The PDK used here is IHP SG13G2 with a modified .lib file: the timing, capacitance and power values were changed, while the .lef, .gds and wire RC files are unchanged. All results below are for the modified .lib, and differ from what the original PDK gives.

[src/rtl/alu_writeback_sequencer_if.sv]
// alu_writeback_sequencer_if: ALU-result handshake, register-file/flag write side and hazard info.
//   slave  : seen by the sequencer (takes in_*/wb_stall, drives in_ready, rf_*, flag_*, pend_*)
//   master : seen by the ALU/register-file side (the mirror image)
interface alu_writeback_sequencer_if #(
    parameter int REG_ADDR_W = 3,
    parameter int DATA_W     = 16
);
    logic                  in_valid;
    logic                  in_ready;
    logic [4:0]            in_opcode;
    logic [REG_ADDR_W-1:0] in_rd;
    logic [DATA_W-1:0]     in_result_0;
    logic [DATA_W-1:0]     in_result_1;
    logic [DATA_W-1:0]     in_flags;
    logic                  wb_stall;
    logic                  rf_wr_en;
    logic [REG_ADDR_W-1:0] rf_wr_addr;
    logic [DATA_W-1:0]     rf_wr_data;
    logic                  flag_wr_en;
    logic [DATA_W-1:0]     flag_wr_data;
    logic                  pend_valid;
    logic [REG_ADDR_W-1:0] pend_addr;

    modport slave (
        input  in_valid, in_opcode, in_rd, in_result_0, in_result_1, in_flags, wb_stall,
        output in_ready, rf_wr_en, rf_wr_addr, rf_wr_data, flag_wr_en, flag_wr_data,
               pend_valid, pend_addr
    );

    modport master (
        output in_valid, in_opcode, in_rd, in_result_0, in_result_1, in_flags, wb_stall,
        input  in_ready, rf_wr_en, rf_wr_addr, rf_wr_data, flag_wr_en, flag_wr_data,
               pend_valid, pend_addr
    );
endinterface

[src/rtl/alu_writeback_sequencer.sv]
// alu_writeback_sequencer: commits ALU results to a single-write-port register file and the flag register.
//   clk, reset : clock and asynchronous active-high reset
//   bus        : slave side of alu_writeback_sequencer_if (ALU handshake in, rf/flag writes and
//                pending-destination info out)
module alu_writeback_sequencer #(
    parameter int         REG_ADDR_W = 3,
    parameter int         DATA_W     = 16,
    parameter logic [4:0] OP_MUL     = 5'd4,
    parameter logic [4:0] OP_DIV     = 5'd5,
    parameter logic [4:0] OP_CMP     = 5'd8,
    parameter logic [4:0] OP_SETF    = 5'd9,
    parameter logic [4:0] OP_CLRF    = 5'd10,
    parameter logic [4:0] OP_CPLF    = 5'd11
) (
    input logic                     clk,
    input logic                     reset,
    alu_writeback_sequencer_if.slave bus
);
    typedef enum logic [1:0] {IDLE, WR_LO, WR_HI} state_t;

    state_t                state, state_nx;
    logic [REG_ADDR_W-1:0] rd;
    logic [DATA_W-1:0]     res_0, res_1, flags;
    logic                  dual, flag_only;
    logic                  lo, hi, accept;

    always_ff @(posedge clk or posedge reset) begin
        if (reset) begin
            state     <= IDLE;
            rd        <= '0;
            res_0     <= '0;
            res_1     <= '0;
            flags     <= '0;
            dual      <= 1'b0;
            flag_only <= 1'b0;
        end else begin
            state <= state_nx;
            if (accept) begin
                rd        <= bus.in_rd;
                res_0     <= bus.in_result_0;
                res_1     <= bus.in_result_1;
                flags     <= bus.in_flags;
                dual      <= bus.in_opcode == OP_MUL || bus.in_opcode == OP_DIV;
                flag_only <= bus.in_opcode == OP_CMP || bus.in_opcode == OP_SETF ||
                             bus.in_opcode == OP_CLRF || bus.in_opcode == OP_CPLF;
            end
        end
    end

    // A new op may enter on the cycle the last beat of the current one completes.
    always_comb begin
        state_nx     = state;
        lo           = state == WR_LO;
        hi           = state == WR_HI;
        bus.in_ready = state == IDLE || (lo && !dual && !bus.wb_stall) || (hi && !bus.wb_stall);
        accept       = bus.in_valid && bus.in_ready;
        if (state == IDLE)
            state_nx = accept ? WR_LO : IDLE;
        else if (!bus.wb_stall)
            state_nx = (lo && dual) ? WR_HI : (accept ? WR_LO : IDLE);
    end

    // Outputs come only from state and captured operands; idle drives all zeros.
    assign bus.rf_wr_en     = (lo && !flag_only) || hi;
    assign bus.rf_wr_addr   = hi ? rd + REG_ADDR_W'(1) : (lo ? rd : '0);
    assign bus.rf_wr_data   = hi ? res_1 : (lo ? res_0 : '0);
    assign bus.flag_wr_en   = lo;
    assign bus.flag_wr_data = lo ? flags : '0;
    assign bus.pend_valid   = bus.rf_wr_en;
    assign bus.pend_addr    = bus.rf_wr_en ? bus.rf_wr_addr : '0;
endmodule
[src/flat_wrapper.sv]
// flat-port wrapper written by rule: the top's interface ports become plain ports
module alu_writeback_sequencer_flat 
#(
    parameter int         REG_ADDR_W = 3,
    parameter int         DATA_W     = 16,
    parameter logic [4:0] OP_MUL     = 5'd4,
    parameter logic [4:0] OP_DIV     = 5'd5,
    parameter logic [4:0] OP_CMP     = 5'd8,
    parameter logic [4:0] OP_SETF    = 5'd9,
    parameter logic [4:0] OP_CLRF    = 5'd10,
    parameter logic [4:0] OP_CPLF    = 5'd11
)
  (clk, reset, bus_in_valid, bus_in_opcode, bus_in_rd, bus_in_result_0, bus_in_result_1, bus_in_flags, bus_wb_stall, bus_in_ready, bus_rf_wr_en, bus_rf_wr_addr, bus_rf_wr_data, bus_flag_wr_en, bus_flag_wr_data, bus_pend_valid, bus_pend_addr);
  alu_writeback_sequencer_if #(.REG_ADDR_W(REG_ADDR_W), .DATA_W(DATA_W)) bus_i ();
  input logic clk;
  input logic reset;
  input wire logic [$bits(bus_i.in_valid)-1:0] bus_in_valid;
  input wire logic [$bits(bus_i.in_opcode)-1:0] bus_in_opcode;
  input wire logic [$bits(bus_i.in_rd)-1:0] bus_in_rd;
  input wire logic [$bits(bus_i.in_result_0)-1:0] bus_in_result_0;
  input wire logic [$bits(bus_i.in_result_1)-1:0] bus_in_result_1;
  input wire logic [$bits(bus_i.in_flags)-1:0] bus_in_flags;
  input wire logic [$bits(bus_i.wb_stall)-1:0] bus_wb_stall;
  output wire logic [$bits(bus_i.in_ready)-1:0] bus_in_ready;
  output wire logic [$bits(bus_i.rf_wr_en)-1:0] bus_rf_wr_en;
  output wire logic [$bits(bus_i.rf_wr_addr)-1:0] bus_rf_wr_addr;
  output wire logic [$bits(bus_i.rf_wr_data)-1:0] bus_rf_wr_data;
  output wire logic [$bits(bus_i.flag_wr_en)-1:0] bus_flag_wr_en;
  output wire logic [$bits(bus_i.flag_wr_data)-1:0] bus_flag_wr_data;
  output wire logic [$bits(bus_i.pend_valid)-1:0] bus_pend_valid;
  output wire logic [$bits(bus_i.pend_addr)-1:0] bus_pend_addr;
  assign bus_i.in_valid = bus_in_valid;
  assign bus_i.in_opcode = bus_in_opcode;
  assign bus_i.in_rd = bus_in_rd;
  assign bus_i.in_result_0 = bus_in_result_0;
  assign bus_i.in_result_1 = bus_in_result_1;
  assign bus_i.in_flags = bus_in_flags;
  assign bus_i.wb_stall = bus_wb_stall;
  assign bus_in_ready = bus_i.in_ready;
  assign bus_rf_wr_en = bus_i.rf_wr_en;
  assign bus_rf_wr_addr = bus_i.rf_wr_addr;
  assign bus_rf_wr_data = bus_i.rf_wr_data;
  assign bus_flag_wr_en = bus_i.flag_wr_en;
  assign bus_flag_wr_data = bus_i.flag_wr_data;
  assign bus_pend_valid = bus_i.pend_valid;
  assign bus_pend_addr = bus_i.pend_addr;
  alu_writeback_sequencer #(.REG_ADDR_W(REG_ADDR_W), .DATA_W(DATA_W), .OP_MUL(OP_MUL), .OP_DIV(OP_DIV), .OP_CMP(OP_CMP), .OP_SETF(OP_SETF), .OP_CLRF(OP_CLRF), .OP_CPLF(OP_CPLF)) u_core (.clk(clk), .reset(reset), .bus(bus_i));
endmodule
[config.mk]
export PLATFORM = ihp-sg13g2
export DESIGN_NAME = alu_writeback_sequencer_flat
export DESIGN_NICKNAME = d
export VERILOG_FILES = /design/src/rtl/alu_writeback_sequencer_if.sv /design/src/rtl/alu_writeback_sequencer.sv /design/src/flat_wrapper.sv
export SDC_FILE = /design/constraint.sdc
export NUM_CORES = 1
export LEC_CHECK = 0
export BUFFER_PORTS_ARGS = -buffer_cell sg13g2_buf_4
export CAP_MARGIN = 40
export CORE_MARGIN = 30
export CORE_UTILIZATION = 50
export CTS_CLUSTER_DIAMETER = 120
export DETAILED_ROUTE_END_ITERATION = 10
export LIB_FILES = /design/modified/sg13g2_stdcell_typ_1p20V_25C.lib
export PLACE_DENSITY = 0.81
export SYNTH_ARGS = -nofsm -noshare
export SYNTH_HDL_FRONTEND = slang
export SYNTH_SLANG_ARGS = --single-unit
[constraint.sdc]
create_clock -name clk -period 2.1 [get_ports clk]
set_input_delay 0.21 -clock clk [delete_from_list [all_inputs] [get_ports clk]]
set_output_delay 0.21 -clock clk [all_outputs]
set_load 0.01 [all_outputs]
[ihp-sg13g2_excerpts/config.mk]
# From ihp-sg13g2/config.mk (excerpt)
# A value set with ?= is a default, which the design's own settings replace.
export DONT_USE_CELLS += \
sg13g2_lgcp_1 \
sg13g2_sighold \
sg13g2_slgcp_1 \
sg13g2_dfrbp_2
export IO_PLACER_V ?= Metal2
export IO_PLACER_H ?= Metal3
export MIN_ROUTING_LAYER    ?= Metal2
export MAX_ROUTING_LAYER    ?= Metal5
[ihp-sg13g2_excerpts/tech.lef]
# From ihp-sg13g2/lef/sg13g2_tech.lef (excerpt)
LAYER Metal2
  TYPE ROUTING ;
  DIRECTION VERTICAL ;
  PITCH 0.48 ;
  WIDTH 0.20 ;
END Metal2
LAYER Metal3
  TYPE ROUTING ;
  DIRECTION HORIZONTAL ;
  PITCH 0.42 ;
  WIDTH 0.20 ;
END Metal3
LAYER Metal4
  TYPE ROUTING ;
  DIRECTION VERTICAL ;
  PITCH 0.48 ;
  WIDTH 0.20 ;
END Metal4
LAYER Metal5
  TYPE ROUTING ;
  DIRECTION HORIZONTAL ;
  PITCH 0.42 ;
  WIDTH 0.20 ;
END Metal5
# From ihp-sg13g2/lef/sg13g2_stdcell.lef (excerpt)
SITE CoreSite
  CLASS CORE ;
  SIZE 0.48 BY 3.78 ;
END CoreSite
[ihp-sg13g2_excerpts/setRC.tcl]
# From ihp-sg13g2/setRC.tcl (excerpt)
# Resistance in kohm and capacitance in pF, per um of wire. Final timing uses extracted values instead.
set_layer_rc -layer Metal2 -resistance 2.53519E-03 -capacitance 1.69121E-04
set_layer_rc -layer Metal3 -resistance 1.54329E-03 -capacitance 1.82832E-04
set_layer_rc -layer Metal4 -resistance 6.31424E-04 -capacitance 1.66454E-04
set_layer_rc -layer Metal5 -resistance 6.84051E-04 -capacitance 8.57431E-05
set_wire_rc -signal -resistance 2.07259E-03 -capacitance 1.73072E-04
set_wire_rc -clock -resistance 2.48603E-03 -capacitance 1.44812E-04
[ihp-sg13g2_excerpts/modified/cells.lib]
/* modified .lib (not the original values) */
/* An excerpt, not the whole library; the values are the modified ones that the flow read. Cells:
   for some kinds of gate, the type with the most total area after synthesis of run 1. Some cells of
   the worst setup path after layout of run 1 are included. Some of that path's arcs have their
   delay table, with only the index points near the path's slews and loads. Of an arc's conditions,
   only those that set its delay on the path are kept. Further tables are examples, with their first
   few index points only. Everything else is left out. */
/* /design/modified/sg13g2_stdcell_typ_1p20V_25C.lib (modified) */
library (sg13g2_stdcell_typ_1p20V_25C) {
  delay_model : table_lookup;
  capacitive_load_unit (1,pf);
  leakage_power_unit : "1pW";
  time_unit : "1ns";
  voltage_unit : "1V";
  nom_voltage : 1.2;
  power_lut_template (POWER_7x7ds1) {
    variable_1 : input_transition_time;
    variable_2 : total_output_net_capacitance;
  }
  lu_table_template (TIMING_DELAY_7x7ds1) {
    variable_1 : input_net_transition;
    variable_2 : total_output_net_capacitance;
  }
  power_lut_template (passive_POWER_7x1ds1) {
    variable_1 : input_transition_time;
  }
  cell (sg13g2_a22oi_1) {
    area : 10.8486;
    cell_leakage_power : 230.516;
    pin (Y) {
      direction : "output";
      function : "!((A1*A2)+(B1*B2))";
      max_capacitance : 0.3;
      timing () {
        related_pin : "B1";
        timing_sense : negative_unate;
        timing_type : combinational;
        when : "(A1 * !A2)";
        cell_fall (TIMING_DELAY_7x7ds1) {
          index_1 ("0.0966, 0.174");
          index_2 ("0.001, 0.0234, 0.039");
          values ( \
            "0.0507576, 0.132425, 0.182862", \
            "0.0629847, 0.157058, 0.20985" \
          );
        }
      }
    }
    pin (A1) {
      direction : "input";
      capacitance : 0.00477956;
    }
    pin (A2) {
      direction : "input";
      capacitance : 0.00476736;
    }
    pin (B1) {
      direction : "input";
      capacitance : 0.00467832;
    }
    pin (B2) {
      direction : "input";
      capacitance : 0.0046437;
    }
  }
  cell (sg13g2_and2_1) {
    area : 9.072;
    cell_leakage_power : 195.406;
    pin (X) {
      direction : "output";
      function : "(A*B)";
      max_capacitance : 0.3;
      timing () {
        related_pin : "A";
        timing_sense : positive_unate;
        timing_type : combinational;
        cell_rise (TIMING_DELAY_7x7ds1) {
          index_1 ("0.0186, 0.0966, 0.174");
          index_2 ("0.001, 0.0234");
          values ( \
            "0.0457453, 0.0932066", \
            "0.0679562, 0.116089", \
            "0.0825316, 0.131235" \
          );
        }
      }
    }
    pin (A) {
      direction : "input";
      capacitance : 0.0031782;
    }
    pin (B) {
      direction : "input";
      capacitance : 0.00317015;
    }
  }
  cell (sg13g2_buf_16) {
    area : 45.36;
    cell_leakage_power : 2008.82;
    pin (X) {
      direction : "output";
      function : "A";
      max_capacitance : 4.8;
      internal_power () {
        related_pin : "A";
        rise_power (POWER_7x7ds1) {
          index_1 ("0.0186, 0.0966");
          index_2 ("0.001, 0.3744");
          values ( \
            "0.0615279, 0.0684703", \
            "0.0605604, 0.065379" \
          );
        }
      }
    }
    pin (A) {
      direction : "input";
      capacitance : 0.0187549;
    }
  }
  cell (sg13g2_buf_4) {
    area : 14.5152;
    pin (X) {
      direction : "output";
      function : "A";
      max_capacitance : 1.2;
      timing () {
        related_pin : "A";
        timing_sense : positive_unate;
        timing_type : combinational;
        cell_rise (TIMING_DELAY_7x7ds1) {
          index_1 ("0.0186, 0.0966");
          index_2 ("0.001, 0.0936");
          values ( \
            "0.0609419, 0.125966", \
            "0.0968033, 0.162844" \
          );
        }
      }
    }
    pin (A) {
      direction : "input";
      capacitance : 0.00407237;
    }
  }
  cell (sg13g2_dfrbpq_1) {
    area : 48.9888;
    cell_leakage_power : 653.46;
    pin (Q) {
      direction : "output";
      function : "IQ";
      max_capacitance : 0.3;
      timing () {
        related_pin : "CLK";
        timing_sense : non_unate;
        timing_type : rising_edge;
        cell_rise (TIMING_DELAY_7x7ds1) {
          index_1 ("0.0186, 0.0966");
          index_2 ("0.0234, 0.039");
          values ( \
            "0.290238, 0.346982", \
            "0.34021, 0.397106" \
          );
        }
      }
    }
    pin (CLK) {
      direction : "input";
      capacitance : 0.00396064;
      internal_power () {
        rise_power (passive_POWER_7x1ds1) {
          index_1 ("0.0186, 0.0966");
          values ( \
            "0.0118201, 0.0114067" \
          );
        }
      }
    }
    pin (D) {
      direction : "input";
      capacitance : 0.00203006;
    }
    pin (RESET_B) {
      direction : "input";
      capacitance : 0.00727392;
    }
    ff (IQ,IQN) {
      clear : "RESET_B'";
      clocked_on : "CLK";
      next_state : "D";
    }
  }
  cell (sg13g2_inv_1) {
    area : 5.4432;
    cell_leakage_power : 97.0249;
    pin (Y) {
      direction : "output";
      function : "!(A)";
      max_capacitance : 0.3;
      timing () {
        related_pin : "A";
        timing_sense : negative_unate;
        timing_type : combinational;
        cell_rise (TIMING_DELAY_7x7ds1) {
          index_1 ("0.0186, 0.0966");
          index_2 ("0.001, 0.0234");
          values ( \
            "0.0197421, 0.081501", \
            "0.0382401, 0.122284" \
          );
        }
      }
    }
    pin (A) {
      direction : "input";
      capacitance : 0.00332624;
    }
  }
  cell (sg13g2_mux2_1) {
    area : 18.144;
    cell_leakage_power : 364.582;
    pin (X) {
      direction : "output";
      function : "(!S*A0)+(S*A1)";
      max_capacitance : 0.3;
      timing () {
        related_pin : "A0";
        timing_sense : positive_unate;
        timing_type : combinational;
        cell_rise (TIMING_DELAY_7x7ds1) {
          index_1 ("0.0186, 0.0966");
          index_2 ("0.001, 0.0234, 0.039");
          values ( \
            "0.101869, 0.192928, 0.250164", \
            "0.147661, 0.239148, 0.296509" \
          );
        }
      }
      internal_power () {
        related_pin : "S";
        rise_power (POWER_7x7ds1) {
          index_1 ("0.0186, 0.0966");
          index_2 ("0.001, 0.0234");
          values ( \
            "0.00771525, 0.00803876", \
            "0.00763762, 0.00794472" \
          );
        }
      }
    }
    pin (A0) {
      direction : "input";
      capacitance : 0.00291958;
    }
    pin (A1) {
      direction : "input";
      capacitance : 0.00302884;
    }
    pin (S) {
      direction : "input";
      capacitance : 0.00530283;
    }
  }
  cell (sg13g2_nand2_1) {
    area : 7.2576;
    cell_leakage_power : 82.0581;
    pin (Y) {
      direction : "output";
      function : "!(A*B)";
      max_capacitance : 0.3;
      timing () {
        related_pin : "A";
        timing_sense : negative_unate;
        timing_type : combinational;
        cell_rise (TIMING_DELAY_7x7ds1) {
          index_1 ("0.0186, 0.0966, 0.174");
          index_2 ("0.001, 0.0234");
          values ( \
            "0.0195375, 0.0746999", \
            "0.0375868, 0.111381", \
            "0.0465942, 0.140445" \
          );
        }
      }
    }
    pin (A) {
      direction : "input";
      capacitance : 0.00378057;
    }
    pin (B) {
      direction : "input";
      capacitance : 0.00390134;
    }
  }
  cell (sg13g2_nor2b_1) {
    area : 9.072;
    cell_leakage_power : 166.73;
    pin (Y) {
      direction : "output";
      function : "!(A+!B_N)";
      max_capacitance : 0.3;
      timing () {
        related_pin : "B_N";
        timing_sense : positive_unate;
        timing_type : combinational;
        cell_rise (TIMING_DELAY_7x7ds1) {
          index_1 ("0.174, 0.3294");
          index_2 ("0.001, 0.0234, 0.039");
          values ( \
            "0.149847, 0.305297, 0.411542", \
            "0.186039, 0.342428, 0.44892" \
          );
        }
      }
    }
    pin (A) {
      direction : "input";
      capacitance : 0.00330353;
    }
    pin (B_N) {
      direction : "input";
      capacitance : 0.0025605;
    }
  }
  cell (sg13g2_o21ai_1) {
    area : 9.072;
    cell_leakage_power : 211.489;
    pin (Y) {
      direction : "output";
      function : "!((A1+A2)*B1)";
      max_capacitance : 0.3;
      timing () {
        related_pin : "A1";
        timing_sense : negative_unate;
        timing_type : combinational;
        cell_rise (TIMING_DELAY_7x7ds1) {
          index_1 ("0.0186, 0.0966");
          index_2 ("0.001, 0.0234");
          values ( \
            "0.0621626, 0.207973", \
            "0.0886739, 0.23811" \
          );
        }
      }
    }
    pin (A1) {
      direction : "input";
      capacitance : 0.00458531;
    }
    pin (A2) {
      direction : "input";
      capacitance : 0.00454322;
    }
    pin (B1) {
      direction : "input";
      capacitance : 0.0043651;
    }
  }
  cell (sg13g2_or2_2) {
    area : 10.8864;
    cell_leakage_power : 191.656;
    pin (X) {
      direction : "output";
      function : "(A+B)";
      max_capacitance : 0.6;
      timing () {
        related_pin : "A";
        timing_sense : positive_unate;
        timing_type : combinational;
        cell_rise (TIMING_DELAY_7x7ds1) {
          index_1 ("0.0186, 0.0966, 0.174");
          index_2 ("0.001, 0.0468");
          values ( \
            "0.0818902, 0.16997", \
            "0.13299, 0.222015", \
            "0.167897, 0.259558" \
          );
        }
      }
    }
    pin (A) {
      direction : "input";
      capacitance : 0.00250521;
    }
    pin (B) {
      direction : "input";
      capacitance : 0.0023293;
    }
  }
  cell (sg13g2_xor2_1) {
    area : 14.5152;
    cell_leakage_power : 267.985;
    pin (X) {
      direction : "output";
      function : "(A^B)";
      max_capacitance : 0.3;
      timing () {
        related_pin : "A";
        timing_sense : non_unate;
        timing_type : combinational;
        cell_rise (TIMING_DELAY_7x7ds1) {
          index_1 ("0.0186, 0.0966, 0.174");
          index_2 ("0.001, 0.0234");
          values ( \
            "0.0692969, 0.224987", \
            "0.103061, 0.264045", \
            "0.123723, 0.296923" \
          );
        }
      }
    }
    pin (A) {
      direction : "input";
      capacitance : 0.00672197;
    }
    pin (B) {
      direction : "input";
      capacitance : 0.00600866;
    }
  }
}
(results with the modified .lib)
# Word level (Yosys, flattened, before mapping)
# Cells that the tools add are included.
# Widths: inputs -> output; s select.
[totals] regBits=55 input_bits=60
[op_classes] n_addsub=1 n_eq_ne=9 muxes=10 reduce_logical=17
[op_table] op="$mux 16" n=3
[op_table] op="$eq 5x4->1 const B" n=4
[op_table] op="$eq 5x3->1 const B" n=2
[op_table] op="$mux 3" n=3
[op_table] op="$logic_or 1x1->1" n=7
[op_table] op="$logic_and 1x1->1" n=6
[op_table] op="$mux 2" n=3
[op_table] op="$add 3x1->3 const B" n=1
[op_table] op="$logic_not 1->1" n=3
[op_table] op="$eq 2x1->1 const B" n=1
[op_table] op="$eq 2x2->1 const B" n=1
[op_table] op="$logic_not 2->1" n=1
[op_table] op="$ne 2x1->1 const B" n=1
[op_table] op="$mux 1" n=1

# Depth between registers and ports, before layout
# Gate-level depths: netlist of run 1.
[depth] ltp_word=10 ltp_mapped=6

# Worst setup path before layout of run 1
# Ideal clock, no wire load.
[synth_path] path_type="register -> register" startpoint="register u_core.state[1]" endpoint="register u_core.rd[0]" t_arrival_ns=0.907 path_slack_ns=1.028 path_stages_with_launch=6 path_buffers=2 period_less_slack_ns=1.072 path_cell_list="dfrbpq_1 > a21oi_1 > o21ai_1 > buf_8 > buf_16 > mux2_1"
[synth_via] elab_chain_cells=6 elab_cells_between_ends=9 classes_between="eq/ne: 2; reduce/logical: 7"
[synth_lines] item="start, declared" line="alu_writeback_sequencer.sv:21" text="state_t state, state_nx;"
[synth_lines] item="start signal, assigned" line="alu_writeback_sequencer.sv:37" text="state <= state_nx;"
[synth_lines] item="$eq 2x1->1" line="alu_writeback_sequencer.sv:53" text="lo = state == WR_LO;"
[synth_lines] item="$logic_and 1x1->1 (2 in a row)" line="alu_writeback_sequencer.sv:55" text="bus.in_ready = state == IDLE || (lo && !dual && !bus.wb_stall) || (hi && !bus.wb_stall);"
[synth_lines] item="$logic_or 1x1->1" line="alu_writeback_sequencer.sv:55"
[synth_lines] item="$logic_or 1x1->1 (*)" line="alu_writeback_sequencer.sv:55"
[synth_lines] item="$logic_and 1x1->1 (*)" line="alu_writeback_sequencer.sv:56" text="accept = bus.in_valid && bus.in_ready;"
[synth_lines] item="end signal, assigned" line="alu_writeback_sequencer.sv:39" text="rd <= bus.in_rd;"
[synth_lines] item="end, declared" line="alu_writeback_sequencer.sv:22" text="logic [REG_ADDR_W-1:0] rd;"
# Every way passes the cells marked *; elsewhere a longest branch is shown, timed or not.
# A chain may end at the register's enable or synchronous reset.

# Worst setup path in the final report of run 1
[layout_path] startpoint="register u_core.state[1]" endpoint="output port bus_rf_wr_data[8]"
[layout_via] elab_chain_cells=3 elab_cells_between_ends=4 classes_between="eq/ne: 2; mux: 2"
[layout_lines] item="$eq 2x1->1" line="alu_writeback_sequencer.sv:53"
[layout_lines] item="$mux 16" line="alu_writeback_sequencer.sv:66" text="assign bus.rf_wr_data = hi ? res_1 : (lo ? res_0 : '0);"
[layout_lines] item="$mux 16 (*)" line="alu_writeback_sequencer.sv:66"
[layout_lines] item="end, declared" line="flat_wrapper.sv:27" text="output wire logic [$bits(bus_i.rf_wr_data)-1:0] bus_rf_wr_data;"
# Marks and branches as above.

# Use of the excerpt's cells after synthesis of run 1
[synth_cells_by_type] cell="dfrbpq_1" n=55 total_area_um2=2694.4
[synth_cells_by_type] cell="mux2_1" n=50 total_area_um2=907.2
[synth_cells_by_type] cell="buf_16" n=5 total_area_um2=226.8
[synth_cells_by_type] cell="a22oi_1" n=17 total_area_um2=184.4
[synth_cells_by_type] cell="and2_1" n=18 total_area_um2=163.3
[synth_cells_by_type] cell="inv_1" n=23 total_area_um2=125.2
[synth_cells_by_type] cell="o21ai_1" n=6 total_area_um2=54.4
[synth_cells_by_type] cell="nand2_1" n=4 total_area_um2=29.0
[synth_cells_by_type] cell="xor2_1" n=2 total_area_um2=29.0
[synth_cells_by_type] cell="nor2b_1" n=3 total_area_um2=27.2
[synth_cells_by_type] cell="or2_2" n=1 total_area_um2=10.9
[synth_cells_by_type] cell="types not in the excerpt (11)" n=23 total_area_um2=261.3
[synth_cells_by_type] cell="all cells" n=207 total_area_um2=4713.2

# Cell delays on the worst setup path of the routed design of run 1
# Loads are pin plus wire capacitance. Wire resistance can move a delay away from a plain table lookup.
[layout_launch] path_type="register -> output" launch_clk_at_ns=0.2024
[layout_path_arcs] cell="dfrbpq_1" arc="CLK->Q" edges="rise->rise" wire_delay_in_ns=0.0000 input_slew_ns=0.0446 fanout=7 load_pF=0.0373 arc_delay_ns=0.3570 t_out_ns=0.5594
[layout_path_arcs] cell="nor2b_1" arc="B_N->Y" edges="rise->rise" wire_delay_in_ns=0.0002 input_slew_ns=0.2047 fanout=4 load_pF=0.0209 arc_delay_ns=0.2948 t_out_ns=0.8543
[layout_path_arcs] cell="buf_1" arc="A->X" edges="rise->rise" wire_delay_in_ns=0.0000 input_slew_ns=0.2346 fanout=6 load_pF=0.0411 arc_delay_ns=0.1995 t_out_ns=1.0538
[layout_path_arcs] cell="buf_1" arc="A->X" edges="rise->rise" wire_delay_in_ns=0.0002 input_slew_ns=0.1488 fanout=6 load_pF=0.0385 arc_delay_ns=0.1769 t_out_ns=1.2310
[layout_path_arcs] cell="a22oi_1" arc="B1->Y" edges="rise->fall" wire_delay_in_ns=0.0003 input_slew_ns=0.1398 fanout=1 load_pF=0.0041 arc_delay_ns=0.0698 t_out_ns=1.3010
[layout_path_arcs] cell="inv_1" arc="A->Y" edges="fall->rise" wire_delay_in_ns=0.0000 input_slew_ns=0.0534 fanout=1 load_pF=0.0066 arc_delay_ns=0.0460 t_out_ns=1.3470
[layout_path_arcs] cell="buf_4" arc="A->X" edges="rise->rise" wire_delay_in_ns=0.0001 input_slew_ns=0.0384 fanout=1 load_pF=0.0134 arc_delay_ns=0.0788 t_out_ns=1.4259
[layout_capture] t_arrival_ns=1.4261 required_ns=1.8900 path_slack_ns=0.4639

(results with the modified .lib)
==> impl_summary.md, run 1 <==
Worst setup path
The critical path goes through nor2b_1 > buf_1 > buf_1 > a22oi_1 > inv_1 > buf_4. Among cell families on the critical path, the largest total delay comes from buffers and inverters. In this design, the critical path's most frequently occurring cell is sg13g2_buf_1. Data on the critical path is required at its endpoint by 1.89 ns. The endpoint identified for the worst register-to-register timing path is u_core.res_0[3]$_DFFE_PP0P_. The worst setup path is of the reg -> out kind. The maximum fanout along the worst path is 7. For the worst flop-to-flop path, the logic depth is 5. The sum of buffers and inverters on the critical path is 4. The slowest stage of the critical path is the sg13g2_dfrbpq_1 cell.

The worst setup path is launched from a flip-flop. The beginning of the worst register-to-register path is u_core.state[1]$_DFFE_PP0P_. The delay of the slowest cell on the worst path is 0.36 ns.

The nature of the critical path endpoint is an output pin. The critical path arrival is 1.43 ns. The worst register-to-register path has a setup slack of 0.67 ns.

Global route
The final global-route overflow total is 0. Entering global routing, the biggest net connects 9 pins. The overall routing resource usage is 5.723%.

The first-pass GRT wire length is 14860 µm. The number of antenna violations at the first check in global routing is 0. The via count of the first global-routing pass is 2048.

Clock tree
The number of instances resized during post-cts repair is 0. The total number of clock tree sinks is 55. The H-tree was split into 3 levels. Clock latency on the worst-skew pair, taken at its later pin, is 0.21 ns. The count of hold-fix buffers inserted at cts is 0. TritonCTS created 9 clock buffers.

The CTS tree is built. The number of setup buffers added after CTS is 0. The post-CTS clock slew at the launch and capture registers of the worst setup and hold paths is 0.04 ns.

The clock passes through at most 2 buffers. The tree is rooted in a sg13g2_buf_4.

Yosys
After synthesis the cells add up to 0.004714 mm². Synthesis instantiated 22 different standard cells from the library. The synthesis warning total is 1. After synthesis, the mean cell area works out to 22.77 µm².

In the post-synthesis netlist, the biggest area contributors are sg13g2_dfrbpq_1, sg13g2_mux2_1, sg13g2_buf_16. The flip-flop and latch count after synthesis is 55. The portion of synthesized cell area occupied by the leading cell type is 57.17%. The number of nets in the synthesized netlist is 267. The largest total area in the synthesized netlist belongs to sg13g2_dfrbpq_1. In the synthesized netlist, the number of instances is 207.

Sequential elements use 57.17% of the synthesized area.

STA
Static timing analysis puts the maximum clock frequency at 611.2 MHz. On the final layout, the worst clock skew is 0.004389 ns. The number of max-fanout violations in the final report is 0. The time the final worst path needs with I/O delays and setup is 1.636 ns.

Hold timing on the final database bottoms out at a slack of 0.2047 ns. In this run the tightest slew margin relative to its limit is 89.70%. Setup repair after global routing left no endpoint under its margin.

The final-report hold violation count is 0. Setup violations remaining at the end of the flow were counted as 0. The final critical-path setup slack is 0.4639 ns. The sum of negative setup slack is 0 ns. The number of slew-limit violations in the final report is 0. After layout, the worst path uses 77.91% of the clock period. The pin slew with the least headroom to its limit is 0.2582 ns.

Power and ir drop
Power spread over the standard cell area amounts to 458.5 mW/mm². Across the VDD grid, the largest voltage drop is 0.004546 V. The standby leakage power is 369.3 nW.

Cells and area
The fraction of layout cells with a size suffix above 1 is 35.76%. The final-stage net count is 391. 0 antenna diodes ended up in the layout.

The top cell types in the final layout, fill and taps aside, are sg13g2_buf_4, sg13g2_dfrbpq_1, sg13g2_mux2_1. The most common library cell in the layout ignoring fill and taps is sg13g2_buf_4. The final cell utilization of the core is 67.94%. The total of fill cells in the finished design is 414.

The relative area change from synthesis to final layout is 31.41%.

Place
Once detailed placement completed, the half-perimeter wirelength came to 8592 µm. Before CTS, the worst setup slack after placement is 0.6761 ns. The port buffer count is 100. The placer's final routability congestion estimate is 0.5259.

Run
The tool flagged a number of max-cap violations equal to 0.

Die
Across the placement rows, the number of tap cells is 0. In this run the core area contains 25 standard-cell rows. The die span in y is 157.1 µm. The floorplan step set the die width to 157.1 µm. In this run the count of I/O pins placed on the die edge is 102.

The full die area is 0.02468 mm². In this run the standard cell core region covers 0.009117 mm². The effective utilization at floorplan is 51.70%.

Worst hold path
The worst hold path passes through 3 cells. The class of the tightest hold or removal check is in -> reg. The launch instance of the worst min-delay path is bus_in_opcode[2]. The worst hold path terminates at u_core.dual$_DFFE_PP0P_.

Detailed routing
The number of vias per cell is 5.473. For this block, the via count after detailed routing is 1806. The detail route stage leaves a number of antenna-violating nets equal to 0. Wires add up to 10070 µm.

The routed wirelength normalized by instance count is 30.51 µm. The number of detailed-route iterations in the first pass is 4. The post-route DRC violation count is 0. The first routing iteration left 94 violations.

Status
The flow ran to the end, and the final reports show no timing, DRC or antenna violations.
-- where the power goes --
| group | internal [mW] | switching, mW |
|---|---|---|
| Clock | 0.148 | 0.255 |
| Combinational | 0.329 | 0.256 |
| Sequential | 1.77 | 0.0852 |
| Total | 2.24 | 0.597 |
-- worst register-to-register path, stage delays in order, from the launching register on --
cell	delay (ns)
sg13g2_dfrbpq_1	0.36
sg13g2_a21oi_1	0.11
sg13g2_o21ai_1	0.17
sg13g2_buf_2	0.16
sg13g2_buf_1	0.21
sg13g2_mux2_1	0.27
-- registers in the layout (all words and copies together) (netlist names) --
register	flops
u_core.flag_only	1
u_core.dual	1
u_core.flags	16
u_core.res_0	16
u_core.state	2
u_core.res_1	16
u_core.rd	3
-- cell type report --
type	count	area (µm²)	area share (%)
flip-flops and latches	55	2694	43.50
clock buffers	10	145.2	2.343
multi-input cells	116	1584	25.57
repair buffers	126	1646	26.57
inverters	23	125.2	2.021
-- how the worst max path moves through the flow --
stage / start / endpoint / slack, ns / cells after the start
after global routing: u_core.state[1]$_DFFE_PP0P_ / bus_rf_wr_data[7] / 0.30 / 6
after CTS: u_core.state[1]$_DFFE_PP0P_ / bus_rf_wr_data[8] / 0.43 / 6
after floorplan: reset / u_core.dual$_DFFE_PP0P_ / 0.23 / 1
after global placement: u_core.state[1]$_DFFE_PP0P_ / bus_rf_wr_data[8] / 0.68 / 6
final: u_core.state[1]$_DFFE_PP0P_ / bus_rf_wr_data[8] / 0.46 / 6
after detailed placement: u_core.state[1]$_DFFE_PP0P_ / bus_rf_wr_data[8] / 0.68 / 6
-- synth_stat cells (all sizes together) --
cell    count
o21ai       6
a22oi      17
dfrbpq     55
inv        23
nor3        2
a21oi       3
nor2        2
xor2        2
nand2       4
nand2b      3
buf        13
nand4       1
or2         1
nand3b      1
nor2b       3
and2       18
mux2       53
-- metrics by stage --
step | cell area (µm²) | cells | power (mW)
6_report | 6194 | 330 | 2.840
5_1_grt | 6194 | 330 | 2.951
4_1_cts | 6194 | 330 | 2.867
3_5_place_dp | 6049 | 320 | 2.466
3_3_place_gp | 6049 | 320 | 2.448
2_1_floorplan | 4714 | 207 | 2.208
-- cells by family (layout without fill, tap and decap cells) --
logic type / count (synthesis) / count (layout) / share of synthesized area [%]
buffers and inverters: 36 / 159 / 9.239
AO/OA/AOI/OAI: 26 / 26 / 5.645
flip-flops: 55 / 55 / 57.17
XOR/XNOR: 2 / 2 / 0.6159
AND/OR/NAND/NOR: 35 / 35 / 6.814
multiplexers: 53 / 53 / 20.52
-- metal layers --
metal | vias to the layer above | part of all wire (%) | track usage, % | wire, µm
Metal3 | 16 | 41 | 8.529 | 4155
Metal4 | 0 | 0.38 | 0 | 38
Metal2 | 795 | 58 | 15.10 | 5874
Metal1 | 995 | - | - | -
Metal5 | - | 0 | 0 | 0
Power figures use the tool's default switching activity.
==> run 2: changes to the inputs <==
--- a/config.mk
+++ b/config.mk
@@ -5,6 +5,7 @@
 export SDC_FILE = /design/constraint.sdc
 export NUM_CORES = 1
 export LEC_CHECK = 0
+export ABC_AREA = 1
 export BUFFER_PORTS_ARGS = -buffer_cell sg13g2_buf_4
 export CAP_MARGIN = 40
 export CORE_MARGIN = 30
@@ -12,7 +13,7 @@
 export CTS_CLUSTER_DIAMETER = 120
 export DETAILED_ROUTE_END_ITERATION = 10
 export LIB_FILES = /design/modified/sg13g2_stdcell_typ_1p20V_25C.lib
-export PLACE_DENSITY = 0.81
+export PLACE_DENSITY = 0.8
 export SYNTH_ARGS = -nofsm -noshare
 export SYNTH_HDL_FRONTEND = slang
 export SYNTH_SLANG_ARGS = --single-unit
==> constraint.sdc (replaced) <==
create_clock -name clk -period 1.6 [get_ports clk]
set_input_delay 0.16 -clock clk [delete_from_list [all_inputs] [get_ports clk]]
set_output_delay 0.16 -clock clk [all_outputs]
set_load 0.01 [all_outputs]
(results with the modified .lib)
==> impl_summary.md, run 2 <==
Status
Result of the run: finished clean (unchanged).

Yosys
The portion of synthesized cell area occupied by the leading cell type is 53.19% (was 57.17%). The synthesis warning total is 1 (unchanged). The leading area contributor after synthesis is sg13g2_dfrbpq_1 (unchanged). The most frequently used cell type in the post-synthesis netlist is sg13g2_nand2_1 (was sg13g2_dfrbpq_1). Most instantiated cells after synthesis: sg13g2_nand2_1, sg13g2_dfrbpq_1, sg13g2_nand3_1 (was sg13g2_dfrbpq_1, sg13g2_mux2_1, sg13g2_inv_1).

The number of distinct library cells after synthesis came to 19 (was 22). The number of nets in the synthesized netlist is 398 (was 267). The average cell area after synthesis is 14.99 µm² (was 22.77 µm²).

The total standard cell area after synthesis is 0.005066 mm² (was 0.004714 mm²). The synthesized netlist cell count is 338 (was 207). Most area-consuming cells after synthesis: sg13g2_dfrbpq_1, sg13g2_nand2_1, sg13g2_nand3_1 (was sg13g2_dfrbpq_1, sg13g2_mux2_1, sg13g2_buf_16).

The main flop type after synthesis is sg13g2_dfrbpq_1 (unchanged). The flip-flop and latch count after synthesis came to 55 (unchanged). The sequential element share of the synthesized area is 53.19% (was 57.17%).

STA
The final-report hold violation count came to 0 (unchanged). The final critical-path setup slack is 0.2286 ns (was 0.4639 ns). The tightest slew margin relative to the limit is 89.64% (was 89.70%).

After layout, the worst path uses 85.71% of the clock period. After layout, the minimum clock period comes to 1.371 ns. The final setup violation count is 0 (unchanged). The post-route clock skew is 0.003536 ns (was 0.004389 ns).

The tightest hold margin is 0.1102 ns (was 0.2047 ns). The number of slew-limit violations in the final report is 0 (unchanged). RSZ-0062 raised after global routing: no (unchanged). Derived from the worst setup path, the maximum achievable clock frequency is 729.2 MHz. The sum of negative setup slack came to 0 ns (unchanged). The pin slew with the least headroom to its limit is 0.2597 ns (was 0.2582 ns).

The number of max-fanout violations in the final report is 0 (unchanged).

Worst setup path
The beginning of the worst register-to-register path is u_core.state[1]$_DFFE_PP0P_ (unchanged). The critical path arrival is 1.21 ns (was 1.43 ns). The delay of the slowest cell on the worst path was 0.32 ns (was 0.36 ns). The sum of buffers and inverters on the critical path is 3 (was 4). The endpoint required time on the critical path is 1.44 ns (was 1.89 ns). The nature of the critical path endpoint is an output pin (unchanged).

The number of cells on the worst reg-to-reg path is 8 (was 5). The cell family with the largest share of critical-path delay is flip-flops (was buffers and inverters). The reg-to-reg setup timing slack came to 0.34 ns (was 0.67 ns).

The kind of start point of the critical path is a flip-flop (unchanged). Critical-path cell list: inv_4 > nand2_2 > buf_1 > o21ai_1 > and3_1 > buf_4 (was nor2b_1 > buf_1 > buf_1 > a22oi_1 > inv_1 > buf_4). The classification of the worst setup path is reg -> out (unchanged).

The worst-path cell with the longest stage delay is sg13g2_dfrbpq_1 (unchanged). The end of the worst register-to-register path is u_core.res_1[0]$_DFFE_PP0P_ (was u_core.res_0[3]$_DFFE_PP0P_). The maximum fanout along the worst path came to 6 (was 7).

Die
The row count is 26 (was 25). The well tap count is 0 (unchanged). The placeable core region came to 0.009859 mm² (was 0.009117 mm²). The effective utilization at floorplan was 51.38% (was 51.70%). The die span in y is 160.7 µm (was 157.1 µm). The I/O pin total came to 102 (unchanged). The full die area is 0.02581 mm² (was 0.02468 mm²). The die span in x came to 160.7 µm (was 157.1 µm).

Power and ir drop
The relative contribution of combinational cells to total power is 19.6% (was 20.6%). The power density over the cells is 541.1 mW/mm² (was 458.5 mW/mm²). The standby leakage power was 368.8 nW (was 369.3 nW). The net switching component of the power is 0.8198 mW (was 0.5970 mW). The cell-internal power is 2.791 mW (was 2.243 mW). The register share of total power was 65.1% (was 65.2%). The switching fraction of total power is 22.70% (was 21.02%). The part of the total power dissipated in the clock network was 15.3% (was 14.2%). The highest ir drop seen on vdd is 0.007734 V (was 0.004546 V).

Place
The post-placement setup slack is 0.3703 ns (was 0.6761 ns). The port buffer count is 100 (unchanged). The placer's final routability congestion estimate is 0.5414 (was 0.5259). The detailed placement HPWL is 10220 µm (was 8592 µm).

Clock tree
The clock latency reported for the late side of the worst-skew pair was 0.21 ns (about the same). The CTS tree is built (unchanged). The number of levels the H-tree was split into is 3 (unchanged). The root cell of the clock tree is sg13g2_buf_4 (unchanged). The total number of clock tree sinks is 55 (unchanged). The number of instances resized during post-cts repair is 0 (unchanged). The count of hold-fix buffers inserted at cts came to 0 (unchanged).

The number of setup buffers added after CTS was 0 (unchanged). The number of buffers inserted during clock tree synthesis is 9 (unchanged). The buffer levels on the longest clock path is 2 (unchanged). The post-CTS clock slew at the launch and capture registers of the worst setup and hold paths is 0.05 ns (was 0.04 ns).

Run
The count of maximum capacitance violations came to 0 (unchanged).

Cells and area
The count of antenna diodes in the layout is 0 (unchanged). The area of the multi-input gates came to 0.001931 mm² (was 0.001584 mm²). Highest-count cells in the layout ignoring fill and taps: sg13g2_nand2_1, sg13g2_buf_4, sg13g2_dfrbpq_1 (was sg13g2_buf_4, sg13g2_dfrbpq_1, sg13g2_mux2_1).

The total of fill cells in the finished design is 513 (was 414). The area taken by flip-flops and latches is 0.002694 mm² (unchanged). The fraction of layout cells with a size suffix above 1 was 26.39% (was 35.76%). The relative area change from synthesis to final layout is 31.73% (was 31.41%).

The final-stage net count is 527 (was 391). The most common library cell in the layout ignoring fill and taps is sg13g2_nand2_1 (was sg13g2_buf_4). Largest registers ranked by flip-flop count: u_core.flags (16), u_core.res_0 (16), u_core.res_1 (16) (unchanged).

Worst hold path
The cell depth of the worst min-delay path came to 3 (unchanged). The launch instance of the worst min-delay path is bus_in_rd[2] (was bus_in_opcode[2]). The class of the tightest hold or removal check is in -> reg (unchanged). The worst hold path endpoint is u_core.rd[2]$_DFFE_PP0P_ (was u_core.dual$_DFFE_PP0P_).

Detailed routing
The post-route DRC violation count came to 0 (unchanged). The count of antenna-violating nets left after detailed routing is 0 (unchanged). The number of design-rule violations left by the first detailed-router iteration is 158 (was 94). The routed wirelength normalized by instance count is 25.91 µm (was 30.51 µm). The number of detailed-route iterations in the first pass is 4 (unchanged). The total routed wirelength is 12070 µm (was 10070 µm). The via count was 2505 (was 1806). The number of vias per cell was 5.376 (was 5.473).

Global route
The overall routing resource usage is 6.395% (was 5.723%). The final global-route overflow total is 0 (unchanged). The first-pass GRT wire length was 18400 µm (was 14860 µm).

The pin count of the biggest net entering global routing came to 9 (unchanged). The via count of the first global-routing pass is 2631 (was 2048). The number of antenna violations at the first check in global routing came to 0 (unchanged).
run 2: changes by cell type after synthesis, moves of 5 or more:
cell / previous run / this run
sg13g2_nand2_1: 4 / 128
sg13g2_nand3_1: 0 / 54
sg13g2_mux2_1: 50 / 0
sg13g2_a22oi_1: 17 / 0
sg13g2_o21ai_1: 6 / 21
sg13g2_and2_1: 18 / 4
sg13g2_nor2b_1: 3 / 16
sg13g2_buf_1: 2 / 9
sg13g2_buf_8: 1 / 7
sg13g2_buf_16: 5 / 0
sg13g2_nand2_2: 0 / 5
run 2: worst max-delay path by stage:
stage,depth (start not counted),endpoint,slack (ns),startpoint
floorplan,1,u_core.dual$_DFFE_PP0P_,0.48,reset
global placement,8,u_core.flags[15]$_DFFE_PP0P_,0.39,u_core.state[1]$_DFFE_PP0P_
detailed placement,8,u_core.flags[15]$_DFFE_PP0P_,0.37,u_core.state[1]$_DFFE_PP0P_
CTS,6,bus_pend_addr[1],0.21,u_core.state[1]$_DFFE_PP0P_
global route,6,bus_pend_addr[1],0.11,u_core.state[1]$_DFFE_PP0P_
finish,6,bus_pend_addr[2],0.23,u_core.state[1]$_DFFE_PP0P_
run 2: cell type report:
type	count	share of cell area, %
flip-flops and latches	55	40.38
multi-input cells	236	28.93
repair buffers	142	26.43
clock buffers	10	2.175
inverters	23	2.094
run 2: power groups by stage:
stage | Sequential (mW) | Clock [mW] | Combinational [mW]
after global placement | 2.37 | 0 | 0.701
final | 2.35 | 0.551 | 0.709
after detailed placement | 2.38 | 0 | 0.721
after floorplan | 2.35 | 0 | 0.414
after global routing | 2.36 | 0.603 | 0.782
after CTS | 2.35 | 0.560 | 0.723
run 2: tightest hold or removal path: stages:
cell and delay [ns]:
sg13g2_buf_4 0.05, sg13g2_nand3_1 0.03, sg13g2_nand2_1 0.04
run 2: cells by family after synthesis:
group	after synthesis	synth area share, %
flip-flops	55	53.19
AND/OR/NAND/NOR	214	34.10
AO/OA/AOI/OAI	22	4.011
buffers and inverters	47	8.703
run 2: layer usage:
metal	wire length, µm	global-route usage (%)
Metal5	0	0
Metal4	131	0
Metal3	5665	10.49
Metal2	6275	15.64
run 2: through the flow:
stage	instance area, µm²	utilization, %	total power, mW	instances
floorplan	5068	-	2.769	338
global placement	6528	66.21	3.070	456
detailed placement	6528	66.21	3.096	456
CTS	6673	67.68	3.633	466
global route	6673	67.68	3.749	466
finish	6673	67.68	3.611	466
==> run 3: changes to the inputs <==
==> constraint.sdc (replaced) <==
create_clock -name clk -period 1.3 [get_ports clk]
set_input_delay 0.13 -clock clk [delete_from_list [all_inputs] [get_ports clk]]
set_output_delay 0.13 -clock clk [all_outputs]
set_load 0.01 [all_outputs]
(results with the modified .lib)
==> impl_summary.md, run 3 (synthesized netlist as in run 2, its figures left out) <==
Cells and area
The most common library cell in the layout ignoring fill and taps was sg13g2_nand2_1 (unchanged). The total of fill cells in the finished design was 511 (was 513). The area of the multi-input gates is 0.001931 mm² (unchanged). The relative area change from synthesis to final layout was 33.17% (was 31.73%). The count of antenna diodes in the layout is 0 (unchanged). Largest registers ranked by flip-flop count: u_core.flags (16), u_core.res_0 (16), u_core.res_1 (16) (unchanged). The area taken by flip-flops and latches is 0.002698 mm² (was 0.002694 mm²).

The final-stage net count is 530 (was 527). Highest-count cells in the layout ignoring fill and taps: sg13g2_nand2_1, sg13g2_buf_4, sg13g2_nand3_1 (was sg13g2_nand2_1, sg13g2_buf_4, sg13g2_dfrbpq_1). The fraction of layout cells with a size suffix above 1 was 29.21% (was 26.39%).

Die
The effective utilization at floorplan was 51.38% (unchanged). The full die area is 0.02581 mm² (unchanged). The die span in y is 160.7 µm (unchanged). The die span in x was 160.7 µm (unchanged).

The row count came to 26 (unchanged). The I/O pin total is 102 (unchanged). The placeable core region is 0.009859 mm² (unchanged). The well tap count was 0 (unchanged).

Global route
The number of antenna violations at the first check in global routing is 0 (unchanged). The overall routing resource usage is 6.277% (was 6.395%). The final global-route overflow total is 0 (unchanged).

The via count of the first global-routing pass is 2604 (was 2631). The pin count of the biggest net entering global routing is 9 (unchanged). The first-pass GRT wire length was 18100 µm (was 18400 µm).

Clock tree
The clock latency reported for the late side of the worst-skew pair is 0.21 ns (about the same). The post-CTS clock slew at the launch and capture registers of the worst setup and hold paths is 0.05 ns (about the same). The number of setup buffers added after CTS came to 0 (unchanged). The CTS tree was built (unchanged).

The total number of clock tree sinks is 55 (unchanged). The root cell of the clock tree is sg13g2_buf_4 (unchanged). The number of levels the H-tree was split into came to 3 (unchanged).

The number of buffers inserted during clock tree synthesis is 9 (unchanged). The buffer levels on the longest clock path is 2 (unchanged).

Detailed routing
The routed wirelength normalized by instance count was 25.50 µm (was 25.91 µm). The number of vias per cell is 5.311 (was 5.376). The number of detailed-route iterations in the first pass is 6 (was 4).

The post-route DRC violation count is 0 (unchanged). The via count is 2491 (was 2505). The number of design-rule violations left by the first detailed-router iteration is 91 (was 158). The total routed wirelength is 11960 µm (was 12070 µm).

The count of antenna-violating nets left after detailed routing is 0 (unchanged).

Worst setup path
The endpoint required time on the critical path came to 1.17 ns (was 1.44 ns). The kind of start point of the critical path was a flip-flop (unchanged). The worst-path cell with the longest stage delay is sg13g2_dfrbpq_2 (was sg13g2_dfrbpq_1). The delay of the slowest cell on the worst path is 0.29 ns (was 0.32 ns). The classification of the worst setup path is reg -> out (unchanged). The nature of the critical path endpoint was an output pin (unchanged). Critical-path cell list: inv_4 > nand2_2 > buf_4 > buf_2 > o21ai_1 > buf_4 (was inv_4 > nand2_2 > buf_1 > o21ai_1 > and3_1 > buf_4). The cell that appears most often on the critical path is sg13g2_buf_4. The maximum fanout along the worst path is 7 (was 6). The critical path arrival is 1.09 ns (was 1.21 ns). The capturing instance or port of the critical path was bus_rf_wr_data[1] (was bus_pend_addr[2]). The reg-to-reg setup timing slack came to 0.17 ns (was 0.34 ns).

The number of cells on the worst reg-to-reg path came to 8 (unchanged). The launch point of the worst path is u_core.state[1]$_DFFE_PP0P_ (unchanged). The beginning of the worst register-to-register path is u_core.state[1]$_DFFE_PP0P_ (unchanged). The end of the worst register-to-register path is u_core.flags[7]$_DFFE_PP0P_ (was u_core.res_1[0]$_DFFE_PP0P_).

Place
The detailed placement HPWL is 10220 µm (about the same). The port buffer count is 100 (unchanged). The placer's final routability congestion estimate was 0.5420 (was 0.5414).

Power and ir drop
The highest ir drop seen on vdd is 0.007666 V (was 0.007734 V). The standby leakage power came to 364.7 nW (was 368.8 nW). The power density over the cells is 658.3 mW/mm² (was 541.1 mW/mm²).

STA
The tightest slew margin relative to the limit is 90.11% (was 89.64%). Dividing the final minimum period by the clock period gives 93.87%. The final-report hold violation count is 0 (unchanged). The number of slew-limit violations in the final report is 0 (unchanged). The post-route clock skew is 0.004306 ns (was 0.003536 ns). RSZ-0062 raised after global routing: no (unchanged). The tightest hold margin is 0.08400 ns (was 0.1102 ns). The smallest clock period supported by the final layout is computed as 1.220 ns. The sum of negative setup slack is 0 ns (unchanged). The pin slew with the least headroom to its limit is 0.2481 ns (was 0.2597 ns). The number of max-fanout violations in the final report was 0 (unchanged).

The final setup violation count came to 0 (unchanged). The timing-limited maximum frequency is 819.5 MHz.

Run
The count of maximum capacitance violations was 0 (unchanged).

Status
Result of the run: finished clean (unchanged).

Worst hold path
The class of the tightest hold or removal check is in -> reg (unchanged).
## run 3: cell count changes in the layout (fill, tap and decap cells not counted), sizes merged
cell / delta
buf: +3
## run 3: how the worst min path moves through the flow
stage | end | cells after the start | start | slack, ns
after global routing | u_core.flags[0]$_DFFE_PP0P_ | 3 | bus_in_flags[0] | 0.07
after CTS | u_core.flags[0]$_DFFE_PP0P_ | 3 | bus_in_flags[0] | 0.08
after floorplan | u_core.state[1]$_DFFE_PP0P_ | 2 | bus_wb_stall | 0.24
after global placement | u_core.res_0[1]$_DFFE_PP0P_ | 3 | bus_in_result_0[1] | 0.30
after detailed placement | u_core.flags[0]$_DFFE_PP0P_ | 3 | bus_in_flags[0] | 0.30
final | u_core.flags[0]$_DFFE_PP0P_ | 3 | bus_in_flags[0] | 0.08
## run 3: what timing repair did
action / CTS / global route
hold buffers: 0 / 0
resized for setup: 1 / 4
pin swaps: 0 / 1
endpoints found under the hold margin: 0 / 0
endpoints found under the setup margin: 13 / 28
## run 3: area by class of cell
type / instances / share of cell area, %
multi-input combinational: 236 / 28.62
sequential: 55 / 39.99
inverter: 23 / 2.071
timing repair buffer: 145 / 27.17
clock buffer: 10 / 2.152
## run 3: where the power goes
group / internal [mW] / switching, mW
Clock: 0.240 / 0.419
Combinational: 0.425 / 0.464
Sequential: 2.79 / 0.104
## run 3: worst max-delay path: cells and delay by family, from the launching register on
kind | cells | cell delay, ns
simple gates | 1 | 0.09
compound gates | 1 | 0.13
flops | 1 | 0.29
buf+inv | 4 | 0.37
## run 3: through the flow
step           worst slack, ns  util, %  power, mW  cell area [µm²]  std cells
3_5_place_dp            0.1181    66.82      3.826             6588        459
3_3_place_gp            0.1599    66.82      3.795             6588        459
6_report               0.07971    68.42      4.441             6746        469
5_1_grt               0.002748    68.42      4.612             6746        469
2_1_floorplan           0.2063        -      3.407             5068        338
4_1_cts               0.007068    68.31      4.480             6735        469
## run 3: per-layer routing
layer / GRT usage (%) / wire [µm]
Metal5: 0 / 0
Metal4: 0.03460 / 120
Metal3: 10.49 / 5551
Metal2: 15.07 / 6286
